`src/rtl/cdc_fifo_stream_reader_if.sv`:
```
// Bundle of FIFO read-port, output stream and flush/status signals for the stream reader.
interface cdc_fifo_stream_reader_if #(
  parameter int unsigned DATA_WIDTH  = 8,
  parameter int unsigned COUNT_WIDTH = 16
);

  // FIFO receiver port (show-ahead)
  logic                   fifo_empty;
  logic [DATA_WIDTH-1:0]  fifo_read_data;
  logic                   fifo_read_increment;

  // Downstream valid/ready stream
  logic [DATA_WIDTH-1:0]  out_data;
  logic                   out_valid;
  logic                   out_ready;
  logic                   out_last;

  // Flush control and status
  logic                   flush;
  logic                   flushing;
  logic [COUNT_WIDTH-1:0] delivered_count;

  // Reader side: consumes FIFO words, produces the stream
  modport master (
    input  fifo_empty,
    input  fifo_read_data,
    input  out_ready,
    input  flush,
    output fifo_read_increment,
    output out_data,
    output out_valid,
    output out_last,
    output flushing,
    output delivered_count
  );

  // Environment side: FIFO plus downstream consumer
  modport slave (
    output fifo_empty,
    output fifo_read_data,
    output out_ready,
    output flush,
    input  fifo_read_increment,
    input  out_data,
    input  out_valid,
    input  out_last,
    input  flushing,
    input  delivered_count
  );

endinterface

```
`src/rtl/cdc_fifo_stream_reader.sv`:
```
// Read-domain FIFO drain: 2-entry skid buffer to a registered valid/ready stream,
// fixed-length packet framing, saturating delivered-word counter and flush.
module cdc_fifo_stream_reader #(
  parameter int unsigned DATA_WIDTH    = 8,
  parameter int unsigned PACKET_LENGTH = 16,
  parameter int unsigned COUNT_WIDTH   = 16
) (
  input  logic                     clock,
  input  logic                     reset,
  cdc_fifo_stream_reader_if.master bus
);

  localparam int unsigned IDX_W = (PACKET_LENGTH > 1) ? $clog2(PACKET_LENGTH) : 1;
  localparam logic [IDX_W-1:0] IDX_LAST = IDX_W'(PACKET_LENGTH - 1);

  typedef enum logic {
    ST_STREAM = 1'b0,
    ST_FLUSH  = 1'b1
  } state_e;

  state_e                 state_q, state_d;
  logic [1:0]             occ_q, occ_d;
  logic [DATA_WIDTH-1:0]  head_q, head_d;
  logic [DATA_WIDTH-1:0]  skid_q, skid_d;
  logic                   valid_q, valid_d;
  logic                   last_q, last_d;
  logic [IDX_W-1:0]       idx_q, idx_d;
  logic [COUNT_WIDTH-1:0] cnt_q, cnt_d;

  logic pop_c;
  logic xfer_c;
  logic flushing_c;

  assign xfer_c = valid_q && bus.out_ready;

  // State register
  always_ff @(posedge clock or posedge reset) begin
    if (reset) begin
      state_q <= ST_STREAM;
    end else begin
      state_q <= state_d;
    end
  end

  // Next state: flush request enters FLUSH, first observed empty leaves it
  always_comb begin
    state_d = state_q;
    case (state_q)
      ST_STREAM: if (bus.flush)      state_d = ST_FLUSH;
      ST_FLUSH:  if (bus.fifo_empty) state_d = ST_STREAM;
      default:                       state_d = ST_STREAM;
    endcase
  end

  // FSM outputs: pop only from a non-empty FIFO, never while held in reset
  always_comb begin
    pop_c      = 1'b0;
    flushing_c = 1'b0;
    case (state_q)
      ST_STREAM: pop_c = !bus.fifo_empty && (occ_q < 2'd2);
      ST_FLUSH: begin
        pop_c      = !bus.fifo_empty;
        flushing_c = 1'b1;
      end
      default: pop_c = 1'b0;
    endcase
    if (reset) pop_c = 1'b0;
  end

  // Buffer, packet index and counter next-state
  always_comb begin
    head_d = head_q;
    skid_d = skid_q;
    occ_d  = occ_q;
    idx_d  = idx_q;
    cnt_d  = cnt_q;

    // A transfer always completes, even in the cycle a flush is requested
    if (xfer_c) begin
      idx_d = (idx_q == IDX_LAST) ? '0 : idx_q + 1'b1;
      if (cnt_q != '1) cnt_d = cnt_q + 1'b1;
    end

    if (state_q == ST_FLUSH) begin
      // Popped words are dropped; buffer stays empty
      occ_d = 2'd0;
    end else if (bus.flush) begin
      // Discard buffered words and any word popped this cycle
      occ_d = 2'd0;
      idx_d = '0;
    end else begin
      case (occ_q)
        2'd0: begin
          if (pop_c) begin
            head_d = bus.fifo_read_data;
            occ_d  = 2'd1;
          end
        end
        2'd1: begin
          case ({xfer_c, pop_c})
            2'b11: head_d = bus.fifo_read_data;
            2'b10: occ_d  = 2'd0;
            2'b01: begin
              skid_d = bus.fifo_read_data;
              occ_d  = 2'd2;
            end
            default: occ_d = occ_q;
          endcase
        end
        2'd2: begin
          // Full: no pop possible; a transfer promotes the skid entry
          if (xfer_c) begin
            head_d = skid_q;
            occ_d  = 2'd1;
          end
        end
        default: occ_d = 2'd0;
      endcase
    end

    valid_d = (occ_d != 2'd0);
    last_d  = valid_d && (idx_d == IDX_LAST);
  end

  // Datapath registers
  always_ff @(posedge clock or posedge reset) begin
    if (reset) begin
      occ_q   <= 2'd0;
      head_q  <= '0;
      skid_q  <= '0;
      valid_q <= 1'b0;
      last_q  <= 1'b0;
      idx_q   <= '0;
      cnt_q   <= '0;
    end else begin
      occ_q   <= occ_d;
      head_q  <= head_d;
      skid_q  <= skid_d;
      valid_q <= valid_d;
      last_q  <= last_d;
      idx_q   <= idx_d;
      cnt_q   <= cnt_d;
    end
  end

  assign bus.fifo_read_increment = pop_c;
  assign bus.out_data            = head_q;
  assign bus.out_valid           = valid_q;
  assign bus.out_last            = last_q;
  assign bus.flushing            = flushing_c;
  assign bus.delivered_count     = cnt_q;

endmodule

```
`src/flat_wrapper.sv`:
```
// flat-port wrapper written by rule: the top's interface ports become plain ports
module cdc_fifo_stream_reader_flat 
#(
  parameter int unsigned DATA_WIDTH    = 8,
  parameter int unsigned PACKET_LENGTH = 16,
  parameter int unsigned COUNT_WIDTH   = 16
)
  (clock, reset, bus_fifo_empty, bus_fifo_read_data, bus_out_ready, bus_flush, bus_fifo_read_increment, bus_out_data, bus_out_valid, bus_out_last, bus_flushing, bus_delivered_count);
  cdc_fifo_stream_reader_if #(.DATA_WIDTH(DATA_WIDTH), .COUNT_WIDTH(COUNT_WIDTH)) bus_i ();
  input  logic clock;
  input  logic reset;
  input wire logic [$bits(bus_i.fifo_empty)-1:0] bus_fifo_empty;
  input wire logic [$bits(bus_i.fifo_read_data)-1:0] bus_fifo_read_data;
  input wire logic [$bits(bus_i.out_ready)-1:0] bus_out_ready;
  input wire logic [$bits(bus_i.flush)-1:0] bus_flush;
  output wire logic [$bits(bus_i.fifo_read_increment)-1:0] bus_fifo_read_increment;
  output wire logic [$bits(bus_i.out_data)-1:0] bus_out_data;
  output wire logic [$bits(bus_i.out_valid)-1:0] bus_out_valid;
  output wire logic [$bits(bus_i.out_last)-1:0] bus_out_last;
  output wire logic [$bits(bus_i.flushing)-1:0] bus_flushing;
  output wire logic [$bits(bus_i.delivered_count)-1:0] bus_delivered_count;
  assign bus_i.fifo_empty = bus_fifo_empty;
  assign bus_i.fifo_read_data = bus_fifo_read_data;
  assign bus_i.out_ready = bus_out_ready;
  assign bus_i.flush = bus_flush;
  assign bus_fifo_read_increment = bus_i.fifo_read_increment;
  assign bus_out_data = bus_i.out_data;
  assign bus_out_valid = bus_i.out_valid;
  assign bus_out_last = bus_i.out_last;
  assign bus_flushing = bus_i.flushing;
  assign bus_delivered_count = bus_i.delivered_count;
  cdc_fifo_stream_reader #(.DATA_WIDTH(DATA_WIDTH), .PACKET_LENGTH(PACKET_LENGTH), .COUNT_WIDTH(COUNT_WIDTH)) u_core (.clock(clock), .reset(reset), .bus(bus_i));
endmodule
```
`config.mk`:
```
export PLATFORM = asap7
export DESIGN_NAME = cdc_fifo_stream_reader_flat
export DESIGN_NICKNAME = d
export VERILOG_FILES = /design/src/rtl/cdc_fifo_stream_reader_if.sv /design/src/rtl/cdc_fifo_stream_reader.sv /design/src/flat_wrapper.sv
export SDC_FILE = /design/constraint.sdc
export NUM_CORES = 1
export LEC_CHECK = 0
export BUFFER_PORTS_ARGS = -buffer_cell BUFx2_ASAP7_75t_R
export CAP_MARGIN = 20
export CORE_ASPECT_RATIO = 0.7
export CORE_MARGIN = 2.5
export CORE_UTILIZATION = 58
export CORNER = WC
export CTS_BUF_LIST = BUFx8_ASAP7_75t_R
export DETAILED_ROUTE_END_ITERATION = 16
export PLACE_DENSITY = 0.9
export SYNTH_ARGS = -nofsm -noshare
export SYNTH_HDL_FRONTEND = slang
export SYNTH_SLANG_ARGS = --single-unit
```
`constraint.sdc`:
```
# times in ps, capacitances in fF
create_clock -name clock -period 480 [get_ports clock]
set_input_delay 144 -clock clock [delete_from_list [all_inputs] [get_ports clock]]
set_output_delay 144 -clock clock [all_outputs]
set_load 2 [all_outputs]
```
## Word level (Yosys, flattened, before mapping)

Index checks and enable logic that the tools add are counted.

- Bitwise operators: 2
- Add/sub/neg operators: 2
- Eq/ne operators: 11
- Shifts and indexed selects: 0
- Multiplexer cells: 20
- Multiply operators: 0
- Div/mod/pow operators: 0
- Reduce and logical (&&, ||, !) cells: 10
- $lt $le $gt $ge: 1

Operators by type and width:

| kind | number |
|---|---|
| 8-bit 2-to-1 mux | 3 |
| 8-bit one-hot mux with 3 select lines | 1 |
| 16-bit by 1-bit adder with 16-bit output (second input constant) | 1 |
| 4-bit 2-to-1 mux | 4 |
| 16-bit inequality test (second input constant) | 1 |
| 4-bit == test (second input constant) | 2 |
| 2-bit 2-to-1 mux | 4 |
| 2-bit == test (second input constant) | 3 |
| 2-bit one-hot mux with 3 select lines | 1 |
| 6-bit AND reduction | 1 |
| 4-bit by 1-bit adder with 4-bit output (second input constant) | 1 |
| 2-bit by 1-bit == test with 1-bit output (second input constant) | 2 |
| 1-bit 2-to-1 mux | 4 |
| 2-bit by 1-bit inequality test with 1-bit output (second input constant) | 2 |
| 1-bit one-hot mux with 2 select lines | 2 |
| 2-bit one-hot mux with 2 select lines | 1 |
| 4-bit AND reduction | 1 |
| 1-bit logical AND | 3 |
| 3-bit nonzero test | 1 |
| 2-bit zero test | 1 |
| 2-bit less-than comparator (second input constant) | 1 |
| 2-bit inequality test (second input constant) | 1 |
| 1-bit NOT | 2 |
| 2-bit AND reduction | 1 |
| 2 further kinds | 2 |

- Output and inout bits: 28
- Register bits: 41
- Input bits: 13
- Bits in latches: 0
- Word-level logic and storage cells: 54
- Bits in read-only memories: 0
- Memories kept: 0
- Bits in writable memories: 0

## Logic depth before layout (Yosys ltp)

Gate-level depths: netlist of the first run.

- Depth after elaboration: 11
- Mapped depth: 5
- Depth with buffers taken out: 4

## Least setup slack after synthesis of the first run

Ideal clock, no wire load.

- Kind: reg-to-reg
- Start point: register u_core.cnt_q[4] (netlist: u_core.bus.delivered_count[4])
- End point: register u_core.cnt_q[8] (netlist: u_core.bus.delivered_count[8])
- Data required time: 445.4 ps
- Cell stages (with the launch flop): 5
- Period minus slack after synthesis: 390.0 ps
- Arrival: 355.5 ps
- Slack: 90.0 ps
- Cells stage by stage: DFFASRHQNx1 > OR4x1 > OR4x2 > NOR2x1 > XNOR2x2

- Word-level cells in the longest chain between the ends: 2

Ends and longest elaborated chain:

| item | RTL line | source |
|---|---|---|
| from (decl) | cdc_fifo_stream_reader.sv:28 | `logic [COUNT_WIDTH-1:0] cnt_q, cnt_d;` |
| from (signal assigned) | cdc_fifo_stream_reader.sv:142 | `cnt_q <= cnt_d;` |
| parallel branches: the longest is 2 deep, another holds 16-bit by 1-bit adder with 16-bit output | - |  |

Parallel ways; which one is timed is not known.
A chain may end at the register's enable or synchronous reset.

## Final worst setup path of the first run

- Start point: register u_core.valid_q (netlist: u_core.bus.out_valid)
- End point: output port bus_out_valid

RTL lines:

| item | RTL line | source |
|---|---|---|
| from (decl) | cdc_fifo_stream_reader.sv:25 | `logic valid_q, valid_d;` |
| from (signal assigned) | cdc_fifo_stream_reader.sv:139 | `valid_q <= valid_d;` |
| to (decl) | flat_wrapper.sv:18 | `output wire logic [$bits(bus_i.out_valid)-1:0] bus_out_valid;` |

No word-level cell between the ends.

==> metrics.md, run 1 <==
| Metric | Value |
|---|---|
| Avg Inst Size Synth | between 0.1 and 0.15 µm² |
| Clk pin slew, worst setup/hold paths | 23 ps |
| Finished Cell Area | roughly 39 µm² |
| All-Layer GR Usage | ~4.9% |
| Cts repair resizes | 0 |
| Vias/cell | 6.74 |
| Final Worst Setup Slack | 30.1 ps |
| Reg2reg end | u_core.skid_q[7]$_DFFE_PP0P_ |
| Avg WL per Cell | between 1.5 and 2 µm |
| Placer congestion estimate | about 0.54 |
| Final WL | 644 µm |
| Final cell count without fillers | 345 |
| Die area | between 150 and 200 µm² |
| FF+latch count, synth | just over 40 |
| ANT cells | 0 |
| Setup TNS | 0 ps |
| H-tree Lvls | 2 |
| CP cell instances | INVx2 > BUFx2 |
| First-pass GRT wire length | roughly 1000 µm |
| Power per cell area | 6030 mW/mm² |
| Routed Antenna Nets | 0 |
| Setup repair bufs after CTS | 0 |
| Fmax | around 2200 MHz |
| Worst-Skew Late Latency | approximately 67 ps |
| Leading cell types in the layout, fill and taps excluded | BUFx2 (43), DFFASRHQNx1 (41), TIEHIx1 (41) |
| FF-to-FF setup slack | approximately 55 ps |
| Critical path startpoint category | flop |
| Setup Skew | 2.94 ps |
| Mapped Cells | roughly 220 |
| Remaining Overflow, GRT | 0 |
| Worst EP arrival | approximately 310 ps |
| Largest net degree at the start of global routing | between 40 and 50 |
| Worst r2r src | u_core.occ_q[0]$_DFF_PP0_ |
| Dpl cell area | between 30 and 40 µm² |
| PortBufs | 40 |
| Placed cells | 337 |
| VDD IR-drop max | roughly 0.0033 V |
| Filler instances | about 270 |
| Total power | ~0.23 mW |
| Reg2Reg Depth | 4 |
| Crit path largest cell delay | about 140 ps |
| Hold_buf cts | 0 |
| CP Max Fanout | 11 |
| DRT iter0 DRCs | 79 |
| Nets | about 310 |
| Crit share post-route | 93.7% |
| Required time worst endpoint | ~340 ps |
| Core Footprint | roughly 52 µm² |
| Max_cap viols | 0 |
| Slowest cell on crit path | DFFASRHQNx1 |
| Routed wl M4 | just over 100 µm |
| Die Span X | between 10 and 15 µm |
| DR WL M3 | approximately 290 µm |
| Crit path kind | reg2out |
| CTS buffer count | 5 |
| Wl on M2 | between 200 and 250 µm |
| Worst hold path endpoint | u_core.bus.delivered_count[15]$_DFFE_PP0P_ |
| Top Ports | 41 |
| Setup Viol. Count Final | 0 |
| Tmin final | approximately 450 ps |
| CP endpoint kind | primary output |
| Area Growth Syn to Fin | 20.5% |
| DP Worst Slack | 35.6 ps |
| Static leakage | ~360 nW |
| Initial core utilization | 61.2% |
| Status | completed |
| Final Hold Violating Endpoints | 0 |
| Via count | 2,326 |
| Final Max Tran Viols | 0 |
| Vert. Die Dim | approximately 11 µm |
| Max transition margin | between 10% and 20% |
| Root Driver | BUFx8 |
| Share of layout cells above drive strength 1 | 33.2% |
| Count of cell types in the netlist | 29 |
| Clock Path Buffers | 2 |
| DR pass1 iterations | 4 |
| Hold Slack | between 90 and 100 ps |
| Seq/Total Area, Yosys | between 40% and 50% |
| Yosys warns | 1 |
| Number of cell rows | 22 |
| Worst slew pin tran | ~260 ps |
| Hold_sp | u_core.bus.delivered_count[15]$_DFFE_PP0P_ |
| Clock sinks | 41 |
| Commonest non-fill, non-tap cell in the layout | BUFx2 |
| Finished Core Util | about three quarters |
| CTS tree | built |
| Number of global-route vias before repair | between 1,500 and 2,000 |
| Unrepaired setup endpoints after global routing | false |
| HPWL Detailed | around 490 µm |
| Worst Hold Class | reg2reg |
| Cell Area, Synth | 32.0 µm² |
| DR DRC count | 0 |
| Hold depth | 1 |
## Yosys cell counts
master / instances / share of area, %
NAND2x1: 6 / 1.6
XOR2x2: 1 / 0.50
OA21x2: 18 / 5.7
OR2x2: 3 / 0.82
OR4x1: 6 / 1.9
AND2x2: 6 / 1.6
OR5x1: 5 / 1.8
AOI21x1: 4 / 1.5
AND5x1: 1 / 0.36
AOI211x1: 1 / 0.55
AND4x1: 2 / 0.64
AO22x1: 8 / 3.3
INVx1: 39 / 5.3
OAI21x1: 7 / 2.6
NOR2x1: 5 / 1.4
AND3x1: 6 / 1.6
OA211x2: 10 / 3.6
NAND3x1: 1 / 0.50
XNOR2x2: 5 / 2.5
TIEHIx1: 1 / 0.14
OR4x2: 3 / 1.1
OR3x1: 14 / 3.8
DFFASRHQNx1: 41 / 49
NOR3x1: 2 / 1.0
BUFx2: 9 / 2.0
INVx2: 2 / 0.36
AO21x1: 8 / 2.2
AO31x2: 1 / 0.73
XNOR2x1: 4 / 2.2
## kinds of logic after synthesis
group | count (synthesis) | share of synthesized area, %
flops | 41 | 48.5
simple gates | 60 | 18.3
compound gates | 57 | 20.1
other cells | 1 | 0.137
xor+xnor | 10 | 5.19
buf+inv | 50 | 7.74
## area by class of cell
cell class,instances,area [µm²],share of cell area (%)
Clock buffer,5,0.875,2.27
Tie cell,41,1.79,4.65
Timing Repair Buffer,43,3.13,8.13
Clock inverter,3,0.160,0.416
Inverter,41,1.84,4.76
Tap cell,44,1.28,3.33
Multi-Input combinational cell,127,14.0,36.2
Sequential cell,41,15.5,40.3
## layer usage
metal | global-route usage [%] | vias up | share of wire (%)
M4 | 2.33 | 31 | 16
M7 | 0 | - | 0
M5 | 2.17 | 0 | 5.0
M6 | 0 | 0 | 0
M1 | - | 859 | -
M3 | 8.50 | 206 | 45
M2 | 11.3 | 1230 | 34
## worst max-delay path by stage
stage,from,to,slack [ps]
6_report,u_core.bus.out_valid$_DFF_PP0_,bus_out_valid,30
5_1_grt,u_core.bus.out_valid$_DFF_PP0_,bus_out_valid,22
3_3_place_gp,bus_out_ready,u_core.bus.out_data[5]$_DFFE_PP0P_,42
4_1_cts,u_core.bus.out_valid$_DFF_PP0_,bus_out_valid,31
2_1_floorplan,u_core.bus.delivered_count[4]$_DFFE_PP0P_,u_core.bus.delivered_count[8]$_DFFE_PP0P_,90
3_5_place_dp,bus_out_ready,u_core.bus.out_data[7]$_DFFE_PP0P_,36
## worst max-delay path: cells and delay by family, from the launching register on
kind                   cells  cell delay [ps]
buffers and inverters      2               93
flip-flops                 1              144
## power by group
group          switching, mW  internal, mW  leakage [nW]
clock network         0.0253        0.0289          18.3
registers             0.0125        0.0898          95.0
logic                 0.0400        0.0356           244
total                 0.0779         0.154           357
## sequential cells by signal, indices dropped and copies added (netlist names)
signal,flops
u_core.occ_q,2
u_core.bus.delivered_count,16
u_core.skid_q,8
u_core.bus.out_data,8
u_core.bus.out_last,1
u_core.state_q,1
u_core.bus.out_valid,1
u_core.idx_q,4
No activity file was read; power rests on OpenSTA's default activity.
==> inputs of run 2 (changes only) <==
--- a/config.mk
+++ b/config.mk
@@ -8,7 +8,6 @@
 export BUFFER_PORTS_ARGS = -buffer_cell BUFx2_ASAP7_75t_R
 export CAP_MARGIN = 20
 export CORE_ASPECT_RATIO = 0.7
-export CORE_MARGIN = 2.5
 export CORE_UTILIZATION = 58
 export CORNER = WC
 export CTS_BUF_LIST = BUFx8_ASAP7_75t_R
==> run 2 against run 1 <==
Power rose by 3.0%. Clock skew rose by 1.2 ps. Count of clock-buffer cells in the layout rose by 1. Worst setup slack improved by 1.6 ps. Sequential share of layout area fell by 0.26 points. Core utilization rose by 0.47 points. First-iteration DRC count fell by 18%. Sequential power barely moved. Flip-flop and latch count did not move. Clock power rose by 13%. Critical endpoint unchanged.
==> metrics.md, run 2 (synthesis results as in run 1) <==
| Metric | Value |
|---|---|
| Unrepaired setup endpoints after global routing | false (unchanged) |
| Clock Path Buffers | 2 (unchanged) |
| Final WL | 582 µm (was 644 µm) |
| CTS buffer count | 5 (unchanged) |
| Commonest non-fill, non-tap cell in the layout | BUFx2 (unchanged) |
| Power per cell area | 6170 mW/mm² (was 6030 mW/mm²) |
| Setup TNS | 0 ps (unchanged) |
| DRT iter0 DRCs | 65 (was 79) |
| Critical path startpoint category | flop (unchanged) |
| Core Footprint | 52.3 µm² (unchanged) |
| Placer congestion estimate | 0.573 (was 0.540) |
| Final Hold Violating Endpoints | 0 (unchanged) |
| First-pass GRT wire length | 967 µm (was 1000 µm) |
| Static leakage | 363 nW (was 357 nW) |
| Area Growth Syn to Fin | 21.3% (was 20.5%) |
| HPWL Detailed | 441 µm (was 495 µm) |
| Worst Hold Class | reg2reg (unchanged) |
| Setup repair bufs after CTS | 0 (unchanged) |
| Root Driver | BUFx8 (unchanged) |
| CP endpoint kind | primary output (unchanged) |
| ANT cells | 0 (unchanged) |
| Final cell count without fillers | 346 (was 345) |
| H-tree Lvls | 2 (unchanged) |
| Worst EP arrival | 304 ps (was 306 ps) |
| CP Max Fanout | 11 (unchanged) |
| Max_cap viols | 0 (unchanged) |
| Number of global-route vias before repair | 2,085 (was 1,988) |
| Avg WL per Cell | 1.68 µm (was 1.87 µm) |
| Setup Viol. Count Final | 0 (unchanged) |
| CTS tree | built (unchanged) |
| Vert. Die Dim | 8.22 µm (was 11.2 µm) |
| VDD IR-drop max | 0.00295 V (was 0.00331 V) |
| Worst-Skew Late Latency | 68 ps (was 67 ps) |
| Crit share post-route | 93.4% (was 93.7%) |
| Max reg flops | 16 (unchanged) |
| All-Layer GR Usage | 8.31% (was 4.94%) |
| Share of layout cells above drive strength 1 | 33.8% (was 33.2%) |
| Largest net degree at the start of global routing | 42 (unchanged) |
| Clk pin slew, worst setup/hold paths | 23 ps (about the same) |
| DR DRC count | 0 (unchanged) |
| Status | completed (unchanged) |
| Cts repair resizes | 0 (unchanged) |
| Leading cell types in the layout, fill and taps excluded | BUFx2 (44), DFFASRHQNx1 (41), TIEHIx1 (41) (was BUFx2 (43), DFFASRHQNx1 (41), TIEHIx1 (41)) |
| Remaining Overflow, GRT | 0 (unchanged) |
| Fmax | 2230 MHz (was 2220 MHz) |
| Placed cells | 338 (was 337) |
| Die Span X | 10.9 µm (was 13.9 µm) |
| Number of cell rows | 22 (unchanged) |
| Clock sinks | 41 (unchanged) |
| PortBufs | 40 (unchanged) |
| Hold_buf cts | 0 (unchanged) |
| Initial core utilization | 61.2% (unchanged) |
| Setup Skew | 4.14 ps (was 2.94 ps) |
| Die area | 89.4 µm² (was 156 µm²) |
| Final Max Tran Viols | 0 (unchanged) |
| Crit path kind | reg2out (unchanged) |
| Required time worst endpoint | 336 ps (about the same) |
| Worst slew pin tran | 263 ps (was 264 ps) |
| DR pass1 iterations | 3 (was 4) |
| Routed Antenna Nets | 0 (unchanged) |
| Max transition margin | 17.8% (was 17.5%) |
| Vias/cell | 6.74 (about the same) |
| Tmin final | 448 ps (was 450 ps) |
| Nets | 314 (was 313) |
| Top Ports | 41 (unchanged) |
| Via count | 2,332 (was 2,326) |
-- run 2: layout make-up --
type	instances	area, µm²
fillers	251	13.5
repair buffers	44	3.21
multi-input cells	127	14.0
tie cells	41	1.79
well taps	44	1.28
clock buffers	6	1.05
flip-flops and latches	41	15.5
inverters	41	1.84
clock inverters	2	0.160
-- run 2: worst paths after layout --
path | from | endpoint | slack, ps | depth (start not counted)
worst max-delay path | u_core.bus.out_valid$_DFF_PP0_ | bus_out_valid | 32 | 2
worst min-delay path | u_core.bus.delivered_count[3]$_DFFE_PP0P_ | u_core.bus.delivered_count[3]$_DFFE_PP0P_ | 92 | 1
worst max register to register | u_core.bus.delivered_count[1]$_DFFE_PP0P_ | u_core.bus.delivered_count[7]$_DFFE_PP0P_ | 77 | 4
worst min register to register | u_core.bus.delivered_count[3]$_DFFE_PP0P_ | u_core.bus.delivered_count[3]$_DFFE_PP0P_ | 92 | 1
max in group asynchronous | reset | u_core.bus.out_data[2]$_DFFE_PP0P_ | 273 | 2
min in group asynchronous | reset | u_core.skid_q[4]$_DFFE_PP0P_ | 154 | 2
-- run 2: report_power, final --
group	total (mW)	leakage, nW	internal, mW	switching (mW)
combinational	0.0759	246	0.0357	0.0400
clock	0.0615	22.3	0.0347	0.0268
sequential	0.102	95.0	0.0898	0.0122
-- run 2: critical path, stage by stage (launching register included) --
cell	delay, ps
DFFASRHQNx1	144
INVx2	47
BUFx2	45
-- run 2: stage by stage --
stage	util, %	cell area [µm²]	power [mW]	hold slack [ps]	setup WS (ps)
after detailed placement	71.9	37.6	0.179	92.7	34.9
after CTS	74.3	38.8	0.240	92.3	31.2
after global routing	74.3	38.8	0.248	94.3	18.6
after floorplan	-	33.8	0.156	85.7	90.0
after global placement	71.9	37.6	0.178	91.2	43.6
final	74.3	38.8	0.239	92.2	31.7
-- run 2: per-layer routing --
layer | part of all wire [%] | global-route usage [%] | routed length (µm)
M2 | 35 | 19.7 | 205
M3 | 47 | 15.4 | 271
M4 | 14 | 3.35 | 83
M5 | 3.8 | 2.54 | 22
M6 | 0 | 0 | 0
M7 | 0 | 0 | 0
==> inputs of run 3 (changes only) <==
==> constraint.sdc (replaced) <==
# times in ps, capacitances in fF
create_clock -name clock -period 450 [get_ports clock]
set_input_delay 135 -clock clock [delete_from_list [all_inputs] [get_ports clock]]
set_output_delay 135 -clock clock [all_outputs]
set_load 2 [all_outputs]
==> run 3 against run 2 <==
Cell count grew 1.4%. Critical path depth grew 1. Flip-flop and latch count is the same. Design area grew 0.79%. Worst setup slack lost 14 ps. Register-to-register slack lost 23 ps. Combinational power grew 13%. Largest cell class unchanged.
==> metrics.md, run 3 (synthesis results as in run 1) <==
| Metric | Value |
|---|---|
| Status | completed (unchanged) |
| Leading cell types in the layout, fill and taps excluded | BUFx2 (49), DFFASRHQNx1 (41), TIEHIx1 (41) (was BUFx2 (44), DFFASRHQNx1 (41), TIEHIx1 (41)) |
| ANT cells | 0 (unchanged) |
| Setup Viol. Count Final | 0 (unchanged) |
| Slowest cell on crit path | DFFASRHQNx1 (unchanged) |
| Final Max Tran Viols | 0 (unchanged) |
| Number of global-route vias before repair | 2,143 (was 2,085) |
| Crit path largest cell delay | 123 ps (was 144 ps) |
| Avg WL per Cell | 1.72 µm (was 1.68 µm) |
| CP Max Fanout | 6 (was 11) |
| Finished Cell Area | 39.1 µm² (was 38.8 µm²) |
| Area Growth Syn to Fin | 22.2% (was 21.3%) |
| Top Ports | 41 (unchanged) |
| Reg2Reg Depth | 4 (unchanged) |
| HPWL Detailed | 466 µm (was 441 µm) |
| Reg2reg end | u_core.bus.delivered_count[7]$_DFFE_PP0P_ (unchanged) |
| Worst hold path endpoint | u_core.state_q$_DFF_PP0_ (was u_core.bus.delivered_count[3]$_DFFE_PP0P_) |
| Required time worst endpoint | 315 ps (was 336 ps) |
| VDD IR-drop max | 0.00335 V (was 0.00295 V) |
| Routed Antenna Nets | 0 (unchanged) |
| Vert. Die Dim | 8.22 µm (unchanged) |
| Clock sinks | 41 (unchanged) |
| Share of layout cells above drive strength 1 | 34.9% (was 33.8%) |
| Die area | 89.4 µm² (unchanged) |
| Die Span X | 10.9 µm (unchanged) |
| Max transition margin | 57.6% (was 17.8%) |
| Hold_sp | bus_fifo_empty (was u_core.bus.delivered_count[3]$_DFFE_PP0P_) |
| Remaining Overflow, GRT | 0 (unchanged) |
| Placed cells | 343 (was 338) |
| Nets | 320 (was 314) |
| Unrepaired setup endpoints after global routing | false (unchanged) |
| Number of cell rows | 22 (unchanged) |
| CTS buffer count | 5 (unchanged) |
| Critical path startpoint category | flop (unchanged) |
| Initial core utilization | 61.2% (unchanged) |
| Worst Hold Class | in2reg (was reg2reg) |
| Worst-Skew Late Latency | 68 ps (about the same) |
| Setup TNS | 0 ps (unchanged) |
| Vias/cell | 6.72 (was 6.74) |
| Largest net degree at the start of global routing | 23 (was 42) |
| Crit path kind | reg2out (unchanged) |
| Fmax | 2310 MHz |
| Filler instances | 268 (was 251) |
| CTS tree | built (unchanged) |
| Crit share post-route | a little over nine tenths |
| CP endpoint kind | primary output (unchanged) |
| CP cell instances | INVx1 > OA21x2 > BUFx2 (was INVx2 > BUFx2) |
| Max_cap viols | 0 (unchanged) |
| Worst r2r src | u_core.bus.delivered_count[0]$_DFFE_PP0P_ (was u_core.bus.delivered_count[1]$_DFFE_PP0P_) |
| Power per cell area | 6410 mW/mm² (was 6170 mW/mm²) |
| Cts repair resizes | 0 (unchanged) |
| FF-to-FF setup slack | 53 ps (was 77 ps) |
| Hold depth | 2 (was 1) |
| DR DRC count | 0 (unchanged) |
| Dpl cell area | 38.1 µm² (was 37.6 µm²) |
| DR pass1 iterations | 4 (was 3) |
| Worst slew pin tran | 136 ps (was 263 ps) |
| Commonest non-fill, non-tap cell in the layout | BUFx2 (unchanged) |
| PortBufs | 40 (unchanged) |
| Core Footprint | 52.3 µm² (unchanged) |
| Clock Path Buffers | 2 (unchanged) |
| Via count | 2,359 (was 2,332) |
| Tmin final | about 430 ps |
| Max reg flops | 16 (unchanged) |
| Final cell count without fillers | 351 (was 346) |
| CP bufs+invs | 2 (unchanged) |
| H-tree Lvls | 2 (unchanged) |
| DRT iter0 DRCs | 42 (was 65) |
| Setup Skew | 4.03 ps (was 4.14 ps) |
| Final Hold Violating Endpoints | 0 (unchanged) |
| All-Layer GR Usage | 8.80% (was 8.31%) |
| Placer congestion estimate | 0.543 (was 0.573) |
| CP delay by family, top | flip-flops (unchanged) |
| Root Driver | BUFx8 (unchanged) |
| Static leakage | 368 nW (was 363 nW) |
| Worst EP arrival | 298 ps (was 304 ps) |
| First-pass GRT wire length | 1010 µm (was 967 µm) |
| Final WL | 605 µm (was 582 µm) |
| Clk pin slew, worst setup/hold paths | 22 ps (was 23 ps) |
[run 3: cell types whose count changed in the layout (fill, tap and decap cells not counted), sizes merged]
| cell | change |
|---|---|
| BUF | +5 |
[run 3: how the worst max path moves through the flow]
stage / cells after the start / endpoint / from
after floorplan: 4 / u_core.bus.delivered_count[8]$_DFFE_PP0P_ / u_core.bus.delivered_count[4]$_DFFE_PP0P_
after detailed placement: 5 / u_core.bus.out_data[1]$_DFFE_PP0P_ / bus_out_ready
after CTS: 3 / bus_fifo_read_increment / u_core.state_q$_DFF_PP0_
after global placement: 5 / u_core.bus.out_data[4]$_DFFE_PP0P_ / bus_out_ready
after global routing: 3 / bus_fifo_read_increment / u_core.state_q$_DFF_PP0_
final: 3 / bus_fifo_read_increment / u_core.state_q$_DFF_PP0_
[run 3: power by group]
| group | leakage, nW | switching [mW] | internal, mW |
|---|---|---|---|
| registers | 95.0 | 0.0110 | 0.0957 |
| clock network | 18.3 | 0.0271 | 0.0307 |
| logic | 255 | 0.0458 | 0.0400 |
[run 3: what timing repair did]
action | in CTS | in global routing
setup buffers | 1 | 0
endpoints found under the setup margin | 1 | 0
hold buffers | 0 | 0
endpoints found under the hold margin | 0 | 0
[run 3: metrics by stage]
| stage | total power [mW] | setup WS, ps | util (%) | hold WS, ps |
|---|---|---|---|---|
| after global placement | 0.192 | 30.0 | 72.8 | 90.5 |
| after CTS | 0.251 | 13.6 | 74.8 | 89.3 |
| after global routing | 0.260 | 3.43 | 74.8 | 87.9 |
| after detailed placement | 0.194 | 23.7 | 72.8 | 93.2 |
| final | 0.251 | 17.3 | 74.8 | 90.0 |
| after floorplan | 0.166 | 60.0 | - | 85.7 |
[run 3: layer usage]
layer,share of wire (%),wire [µm],GRT usage (%)
M2,36,217,21.7
M3,46,278,15.9
M4,14,85,3.04
M5,3.8,23,2.88
M6,0,0,0
M7,0,0,0
[run 3: area by class of cell]
class / instances / area [µm²] / share of cell area, %
inverters: 41 / 1.84 / 4.69
flip-flops and latches: 41 / 15.5 / 39.7
multi-input cells: 127 / 14.0 / 35.7
tie cells: 41 / 1.79 / 4.58
repair buffers: 50 / 3.72 / 9.50
well taps: 44 / 1.28 / 3.28
clock inverters: 2 / 0.131 / 0.335
clock buffers: 5 / 0.875 / 2.24
